<file path="src/rtl/fp_unpacker.sv">
// Purpose : split an IEEE-style packed float into sign, unbiased exponent,
//           significand with explicit hidden bit, and class flags.
// Latency : 2 cycles (S1 field split + classify, S2 normalise); 1 op/cycle.
// Backpressure: valid/ready on both sides; each stage refills when empty or
//           draining; in_ready is combinational from out_ready; outputs hold
//           stable while out_valid && !out_ready.
//
// Ports:
//   clk, rst_n            clock, asynchronous active-low reset
//   op[W-1:0]             packed operand {sign, exponent, fraction}
//   in_valid / in_ready   input handshake
//   out_valid / out_ready output handshake
//   res_s                 sign (passed through for every class)
//   res_e[XW-1:0]         signed two's-complement unbiased exponent
//   res_m[MAN_W:0]        significand including the explicit hidden bit
//   nan qnan inf denorm zero  class flags
//
// Build option: define FP_UNPACKER_DENORM_NORM_EN to normalise denormals
// (leading-zero count + shift in S2). Without it denormals are flushed to a
// signed zero and flagged as both denorm and zero.

module fp_unpacker #(
  parameter int EXP_W = 8,
  parameter int MAN_W = 23
) (
  input  logic                   clk,
  input  logic                   rst_n,
  input  logic [EXP_W+MAN_W:0]   op,
  input  logic                   in_valid,
  output logic                   in_ready,
  output logic                   out_valid,
  input  logic                   out_ready,
  output logic                   res_s,
  output logic [EXP_W+1:0]       res_e,
  output logic [MAN_W:0]         res_m,
  output logic                   nan,
  output logic                   qnan,
  output logic                   inf,
  output logic                   denorm,
  output logic                   zero
);

  localparam int W    = 1 + EXP_W + MAN_W;
  localparam int BIAS = (2 ** (EXP_W - 1)) - 1;
  localparam int XW   = EXP_W + 2;

  // S1 payload: raw fields plus the final class flags.
  typedef struct packed {
    logic             s;
    logic [EXP_W-1:0] e;
    logic [MAN_W-1:0] f;
    logic             nan;
    logic             qnan;
    logic             inf;
    logic             denorm;
    logic             zero;
  } s1_dat_t;

  // ---------------------------------------------------------------------------
  // Handshake
  // ---------------------------------------------------------------------------
  logic    s1_vld;
  logic    s2_vld;
  logic    s2_rdy;
  s1_dat_t s1_q;
  s1_dat_t s1_nxt;

  // S2 can take new data when empty or when its current result is leaving.
  assign s2_rdy    = !s2_vld || out_ready;
  // S1 advances exactly when it holds data and S2 can take it.
  assign in_ready  = !s1_vld || s2_rdy;
  assign out_valid = s2_vld;

  // ---------------------------------------------------------------------------
  // S1 decode: field split and classification
  // ---------------------------------------------------------------------------
  logic [EXP_W-1:0] op_e;
  logic [MAN_W-1:0] op_f;
  logic             e_ones;
  logic             e_zero;
  logic             f_nz;

  always_comb begin
    op_e   = op[W-2:MAN_W];
    op_f   = op[MAN_W-1:0];
    e_ones = &op_e;
    e_zero = ~|op_e;
    f_nz   = |op_f;

    s1_nxt        = '0;
    s1_nxt.s      = op[W-1];
    s1_nxt.e      = op_e;
    s1_nxt.f      = op_f;
    s1_nxt.nan    = e_ones & f_nz;
    s1_nxt.qnan   = e_ones & f_nz & op_f[MAN_W-1];
    s1_nxt.inf    = e_ones & ~f_nz;
    s1_nxt.denorm = e_zero & f_nz;
`ifdef FP_UNPACKER_DENORM_NORM_EN
    s1_nxt.zero   = e_zero & ~f_nz;
`else
    // Flushed denormals read as zero as well as denorm.
    s1_nxt.zero   = e_zero;
`endif
  end

  always_ff @(posedge clk or negedge rst_n) begin
    if (!rst_n) begin
      s1_vld <= 1'b0;
      s1_q   <= '0;
    end else begin
      if (in_ready) begin
        s1_vld <= in_valid;
      end
      if (in_valid && in_ready) begin
        s1_q <= s1_nxt;
      end
    end
  end

  // ---------------------------------------------------------------------------
  // S2 normalise
  // ---------------------------------------------------------------------------
  logic [XW-1:0]    nx_e;
  logic [MAN_W:0]   nx_m;

`ifdef FP_UNPACKER_DENORM_NORM_EN
  localparam int LZW = $clog2(MAN_W + 1);
  logic [LZW-1:0] lz;
  logic [LZW-1:0] lz_sh;

  // Leading zeros of the fraction: the highest set bit wins because the
  // loop walks upward and later assignments override earlier ones.
  always_comb begin
    lz = '0;
    for (int i = 0; i < MAN_W; i++) begin
      if (s1_q.f[i]) begin
        lz = LZW'(MAN_W - 1 - i);
      end
    end
    // lz+1 never exceeds MAN_W, which always fits in LZW bits.
    lz_sh = lz + LZW'(1);
  end
`endif

  always_comb begin
    nx_e = '0;
    nx_m = '0;
    if (s1_q.nan || s1_q.inf) begin
      nx_e = XW'(BIAS + 1);
      nx_m = {1'b0, s1_q.f};
    end else if (s1_q.zero) begin
      // Zeros (and flushed denormals) keep the all-zero result.
      nx_e = '0;
      nx_m = '0;
`ifdef FP_UNPACKER_DENORM_NORM_EN
    end else if (s1_q.denorm) begin
      // Shift the top set bit into the hidden-bit position; the value is
      // f * 2^(1-BIAS-MAN_W), so the exponent becomes -BIAS - lz.
      nx_m = {1'b0, s1_q.f} << lz_sh;
      nx_e = (-XW'(BIAS)) - XW'(lz);
`endif
    end else begin
      nx_e = {2'b00, s1_q.e} - XW'(BIAS);
      nx_m = {1'b1, s1_q.f};
    end
  end

  always_ff @(posedge clk or negedge rst_n) begin
    if (!rst_n) begin
      s2_vld <= 1'b0;
      res_s  <= 1'b0;
      res_e  <= '0;
      res_m  <= '0;
      nan    <= 1'b0;
      qnan   <= 1'b0;
      inf    <= 1'b0;
      denorm <= 1'b0;
      zero   <= 1'b0;
    end else begin
      if (s2_rdy) begin
        s2_vld <= s1_vld;
      end
      if (s1_vld && s2_rdy) begin
        res_s  <= s1_q.s;
        res_e  <= nx_e;
        res_m  <= nx_m;
        nan    <= s1_q.nan;
        qnan   <= s1_q.qnan;
        inf    <= s1_q.inf;
        denorm <= s1_q.denorm;
        zero   <= s1_q.zero;
      end
    end
  end

endmodule

</file>
<file path="config.mk">
export PLATFORM = asap7
export DESIGN_NAME = fp_unpacker
export DESIGN_NICKNAME = d
export VERILOG_FILES = /design/src/rtl/fp_unpacker.sv
export SDC_FILE = /design/constraint.sdc
export NUM_CORES = 1
export LEC_CHECK = 0
export BUFFER_PORTS_ARGS = -buffer_cell BUFx4_ASAP7_75t_R
export CORE_MARGIN = 0.5
export CORE_UTILIZATION = 60
export CORNER = TC
export CTS_CLUSTER_DIAMETER = 25
export DETAILED_ROUTE_END_ITERATION = 8
export GPL_ROUTABILITY_DRIVEN = 0
export PLACE_DENSITY_LB_ADDON = 0.25
export SETUP_SLACK_MARGIN = 5.0
export SYNTH_ARGS = -nofsm -noshare
export SYNTH_HDL_FRONTEND = slang
export SYNTH_SLANG_ARGS = --single-unit
export TNS_END_PERCENT = 10
</file>
<file path="constraint.sdc">
# times in ps, capacitances in fF
create_clock -name clk -period 695 [get_ports clk]
set_input_delay 104.25 -clock clk [delete_from_list [all_inputs] [get_ports clk]]
set_output_delay 104.25 -clock clk [all_outputs]
set_load 0.5 [all_outputs]
</file>
==> impl_metrics.tcl, run 1 <==
set metrics [dict create \
    dr.pass1.iters 4 \
    max_slew_margin_pct 24.7 \
    coreArea_um2 79.9 \
    drive_gt1_share_pct 24.7 \
    cts_repair_resize_count 0 \
    pwr-share-seq_pct 49.1 \
    cp_data_arrival_time_ps 471 \
    initial_utilization_pct 61.2 \
    synth_top_cell_by_area "DFFASRHQNx1" \
    status "finished, final reports clean" \
    clk_path_buf_depth 2 \
    seq_area_frac_synth_pct 60.4 \
    area_growth_pct 27.1 \
    power_switching_w 0.0000984 \
    avgSynthCellArea_um2 0.169 \
    hold_path.class "reg2reg" \
    diodes 0 \
    timing.final.crit_share_pct 61.6 \
    grt_max_degree 79 \
    drc 0 \
    min_period_ps 428 \
    antenna_left 0 \
    worst_slew_pin_slew_ps 241 \
    grt_use_total_pct 10.6 \
    drv_slew 0 \
    cts.reportedPaths.clkPinSlew_ps 40 \
    io_pins 78 \
    rsz0062_at_grt "false" \
    globalRoute.totalOverflow 0 \
    die_h_um 10.0 \
    combPwrFrac_pct 26.7 \
    rows 33 \
    worst_ep_required_time_ps 738 \
    cts_tree "built" \
    ys_warn_count 1 \
    synth_cell_types 31 \
    root_buffer "BUFx2" \
    skew_ps 5.79 \
    syn_area_um2 48.9 \
    p_leak_nw 37.2 \
    pwr-share-clk_pct 24.3 \
    p_sw_share_pct 32.0 \
    cts_setup_buffers 0 \
    dpl.hpwl_um 584 \
    critPathMaxFanout 36 \
    layout_setup_ws_ps 267 \
    drt-initial-drc-count 75 \
    fmax_ghz 2.34 \
    hold_buffers 0 \
    end_kind "flop" \
    drv_cap 0 \
    synthDominantCellAreaShare_pct 60.4 \
    synthTopCellsByArea "DFFASRHQNx1 60%, OAI22x1 7.2%, AO21x1 5.9%" \
    portBuffers 77 \
    die_w_um 10.0 \
    grt_pass1_vias 2902 \
    die-area_um2 101 \
    nets 476 \
    setup_viol 0 \
    dp_slack_ps 239 \
    wl_um 813 \
    wl_per_cell_um 1.59 \
    yosys_register_bits 78 \
    crit_path_start_kind "flop" \
    fin_tns_setup_ps 0 \
    power.density_mw_per_mm2 4940 \
    vias_per_cell 6.37 \
    numCtsBuffers 9 \
    grt_pass1_wl_um 1330 \
    vias 3255 \
    vdd_ir_drop_max_mv 1.48 \
    clk_latency_ps 66 \
    cts_sinks 78 \
    hold_viol_final 0 \
    async_flop_share_pct 100 \
    netlist_instances 290 \
    cts_htree_levels 3 \
    worstSetupPathType "reg2reg" \
    intPower_w 0.000209 \
    synth_ff_type "DFFASRHQNx1" \
]
## critical path, stage by stage, from the launching register on
cell and delay (ps):
DFFASRHQNx1 79, NOR2x1 32, NOR2x2 88, OAI21x1 143
OAI22x1 37
## metrics by stage
| stage | hold WS (ps) | cell area, um^2 | utilization (%) | std cells | total power, W |
|---|---|---|---|---|---|
| floorplan | 55.4 | 52.3 | - | 367 | 0.000199 |
| detailed placement | 57.4 | 60.7 | 76.0 | 495 | 0.000236 |
| finish | 51.0 | 62.2 | 77.8 | 511 | 0.000307 |
| CTS | 49.5 | 62.2 | 77.8 | 511 | 0.000308 |
| global placement | 57.5 | 60.7 | 76.0 | 495 | 0.000235 |
| global route | 43.0 | 62.2 | 77.8 | 511 | 0.000318 |
## registers in the layout, summed over array words and instances (netlist names)
name,cells
qnan,1
zero,1
out_valid,1
res_e,9
denorm,1
res_m,24
s1_vld,1
inf,1
nan,1
s1_q,37
res_s,1
## final timing paths
kind	from	endpoint	slack, ps	cells past startpoint
worst max-delay path	out_valid	res_m[0]	267	4
worst min-delay path	s1_q[14]	res_m[9]	51	1
worst max register to register	out_valid	res_m[0]	267	4
max in group asynchronous	rst_n	res_e[6]	572	1
worst min register to register	s1_q[14]	res_m[9]	51	1
min in group asynchronous	rst_n	out_valid	58	1
## power groups by stage
stage | Combinational, W | Clock, W | Sequential [W]
2_1_floorplan | 0.0000469 | 0 | 0.000152
3_3_place_gp | 0.0000806 | 0 | 0.000154
3_5_place_dp | 0.0000819 | 0 | 0.000154
4_1_cts | 0.0000822 | 0.0000747 | 0.000151
5_1_grt | 0.0000863 | 0.0000794 | 0.000152
6_report | 0.0000818 | 0.0000745 | 0.000151
## area by class of cell
class | instances | area, um^2
clock buffers | 12 | 1.11
well taps | 66 | 1.92
tie cells | 78 | 3.41
inverters | 44 | 1.92
repair buffers | 77 | 7.86
multi-input cells | 152 | 16.0
flip-flops and latches | 78 | 29.6
fillers | 393 | 17.7
clock inverters | 4 | 0.350
## cells in the final DEF, fill, tap and decap left out
cell type | Yosys | final
AO21x1 | 33 | 33
OAI21x1 | 4 | 4
BUFx4 | 0 | 77
OR5x1 | 2 | 2
NOR3x1 | 1 | 1
BUFx10 | 0 | 1
NOR2x1 | 33 | 33
OR2x2 | 2 | 2
XNOR2x1 | 1 | 1
BUFx8 | 0 | 1
TIEHIx1 | 1 | 78
AO32x1 | 6 | 6
AO22x2 | 3 | 3
OAI22x1 | 24 | 24
AND4x1 | 3 | 3
AND2x4 | 1 | 1
NAND2x1 | 11 | 11
OR3x1 | 6 | 6
DFFASRHQNx1 | 78 | 78
OR4x2 | 1 | 1
XOR2x2 | 1 | 1
OA21x2 | 5 | 5
AND3x1 | 1 | 1
NOR2x2 | 1 | 1
INVx4 | 0 | 2
INVx5 | 0 | 1
BUFx2 | 8 | 10
AO22x1 | 2 | 2
AO221x2 | 1 | 1
OR4x1 | 7 | 7
INVx3 | 0 | 1
INVx1 | 44 | 44
AOI21x1 | 1 | 1
AND2x2 | 2 | 2
## synthesized netlist by cell type, types with 4 or more instances
cell type and number:
AO21x1 33, AO32x1 6, BUFx2 8, DFFASRHQNx1 78
INVx1 44, NAND2x1 11, NOR2x1 33, OA21x2 5
OAI21x1 4, OAI22x1 24, OR3x1 6, OR4x1 7
## cells by family after synthesis
family	after synthesis	share of synthesized area (%)
AOI/OAI and AO/OA	79	18.5
DFF	78	60.4
and+or+nand+nor	71	13.6
buffers and inverters	59	6.74
xor gates and xnor gates	2	0.686
other	1	0.0894
## metal layers
layer / share of wire (%) / track usage (%) / wire length [um] / up-vias
M1: - / - / - / 1191
M2: 35 / 26.3 / 282 / 1763
M6: 0 / 0 / 0 / 0
M7: 0 / 0 / 0 / -
M3: 48 / 19.4 / 388 / 249
M4: 12 / 3.36 / 98 / 52
M5: 5.3 / 4.20 / 43 / 0
Power figures use the tool's default switching activity.
==> run 2: changes to the inputs <==
- ABC_AREA: unset -> 1
- CORE_UTILIZATION: 60 -> 51
- clock period: 695 -> 360 ps (I/O delays scaled with it)
==> impl_metrics.tcl, run 2 <==
set metrics [dict create \
    io_pins 78 \
    grt_max_degree 79 \
    globalRoute.totalOverflow 0 \
    dp_slack_ps 84.9 \
    skew_ps 6.41 \
    wl_per_cell_um 1.47 \
    hold_depth 2 \
    regMostFlops "s1_q" \
    critPathMaxFanout 3 \
    wl_m4_um 84 \
    timing.final.crit_share_pct 80.8 \
    ys_top_cells_by_count "78 x DFFASRHQNx1, 70 x INVx1, 63 x AO21x1" \
    dr.pass1.iters 3 \
    cp_num_cells 4 \
    setup_viol 0 \
    cts_tree "built" \
    fin_tns_setup_ps 0 \
    reg2reg_slack_ps 81 \
    dp.cells 585 \
    worstSetupPathType "reg2out" \
    grt_use_total_pct 9.37 \
    coreArea_um2 102 \
    drt-initial-drc-count 66 \
    crit_chain "NOR2x2 -> AND2x4 -> INVx1 -> BUFx4" \
    nets 559 \
    status "finished, final reports clean" \
    max_slew_margin_pct 38.8 \
    fmax_ghz 3.44 \
    synth_most_common_cell "DFFASRHQNx1" \
    ys_warn_count 1 \
    die-area_um2 127 \
    cp_data_arrival_time_ps 237 \
    grt_pass1_vias 3393 \
    power.density_mw_per_mm2 8770 \
    hold_path.class "in2reg" \
    synth_top_cell_by_area "DFFASRHQNx1" \
    cts_sinks 78 \
    largestRegisters "s1_q: 37 flops, res_m: 24 flops, res_e: 9 flops" \
    syn_area_um2 53.7 \
    cpPeakStageDelay_ps 79 \
    drc 0 \
    clk_latency_ps 66 \
    vias 3496 \
    yosys_register_bits 78 \
    antenna_left 0 \
    drv_cap 0 \
    cts_htree_levels 3 \
    worst_slew_pin_slew_ps 196 \
    final_cell_mix "78 x DFFASRHQNx1, 78 x TIEHIx1, 77 x BUFx4, 70 x INVx1, 63 x AO21x1" \
    numCtsBuffers 9 \
    drive_gt1_share_pct 21.6 \
    rsz0062_at_grt "false" \
    portBuffers 77 \
    synthTopCellsByArea "DFFASRHQNx1 55%, AO21x1 10%, NOR2x1 9.5%" \
    initial_utilization_pct 52.6 \
    cts.reportedPaths.clkPinSlew_ps 38 \
    vdd_ir_drop_max_mv 2.88 \
    largest_reg_flops 37 \
    r2r_cells 6 \
    netlist_instances 369 \
    dr_wl_m3_um 446 \
    crit_path_start_kind "flop" \
    layout_setup_ws_ps 69.3 \
    die_h_um 11.3 \
    critPathTopFamily "flip-flops" \
    diodes 0 \
    root_buffer "BUFx2" \
    hold_viol_final 0 \
    worst_ep_required_time_ps 306 \
    dpl.hpwl_um 669 \
    cp_num_buf_inv 2 \
    async_flop_share_pct 100 \
    die_w_um 11.3 \
    vias_per_cell 5.81 \
    area_growth_pct 25.3 \
    avgSynthCellArea_um2 0.145 \
    synth_ff_type "DFFASRHQNx1" \
    synth_cell_types 29 \
    p_leak_nw 42.9 \
    clk_path_buf_depth 2 \
    fin_cells 602 \
    wl_um 882 \
    grt_pass1_wl_um 1490 \
    min_period_ps 291 \
    synthDominantCellAreaShare_pct 55.1 \
    crit_slowest_cell "DFFASRHQNx1" \
    end_kind "output pin" \
    drv_slew 0 \
    wl_m2_um 319 \
    seq_area_frac_synth_pct 55.1 \
    rows 37 \
]
## run 2: report_power, final
part	internal (W)	switching, W
registers	0.000248	0.0000233
clock network	0.0000624	0.0000884
logic	0.0000918	0.0000756
total	0.000402	0.000187
## run 2: path summary, 6_finish.rpt
path                       startpoint        end
setup / recovery            out_valid   in_ready
hold / removal                 op[31]   s1_q[36]
setup reg to reg            out_valid    s1_q[9]
hold reg to reg              s1_q[27]   s1_q[27]
max in group asynchronous       rst_n   s1_q[26]
min in group asynchronous       rst_n  out_valid
## run 2: layout make-up
class,count,area [um^2]
inverters,72,3.19
multi-input cells,201,19.0
fillers,575,34.7
repair buffers,83,8.37
tie cells,78,3.41
clock inverters,4,0.321
clock buffers,12,1.24
well taps,74,2.16
flip-flops and latches,78,29.6
## run 2: cell families (layout without fill, tap and decap cells)
kind of cell,after synthesis,count (layout),share of synthesized area [%]
buffers and inverters,89,171,9.43
XOR/XNOR,1,1,0.299
other,1,78,0.0815
AO/OA/AOI/OAI,85,85,15.2
flip-flops,78,78,55.1
AND/OR/NAND/NOR,115,115,19.9
## run 2: repair_timing
item	CTS	global route
setup buffers	0	0
hold buffers	1	0
gates resized for setup	0	0
hold endpoints to repair	1	0
## run 2: metrics by stage
step	hold slack (ps)	utilization, %	cell area (um^2)	power (W)
finish	8.49	66.0	67.3	0.000590
global route	1.98	66.0	67.3	0.000613
detailed placement	58.3	64.4	65.6	0.000446
floorplan	32.8	-	57.0	0.000380
CTS	7.64	66.0	67.3	0.000593
global placement	57.5	64.4	65.6	0.000444
## run 2: routing by layer
layer  global-route usage, %  share of wire [%]  vias up
M1                         -                  -     1387
M2                      21.7                 36     1850
M3                      18.5                 51      209
M4                      3.01                9.5       50
M5                      3.11                3.6        0
M6                         0                  0        0
M7                         0                  0        -
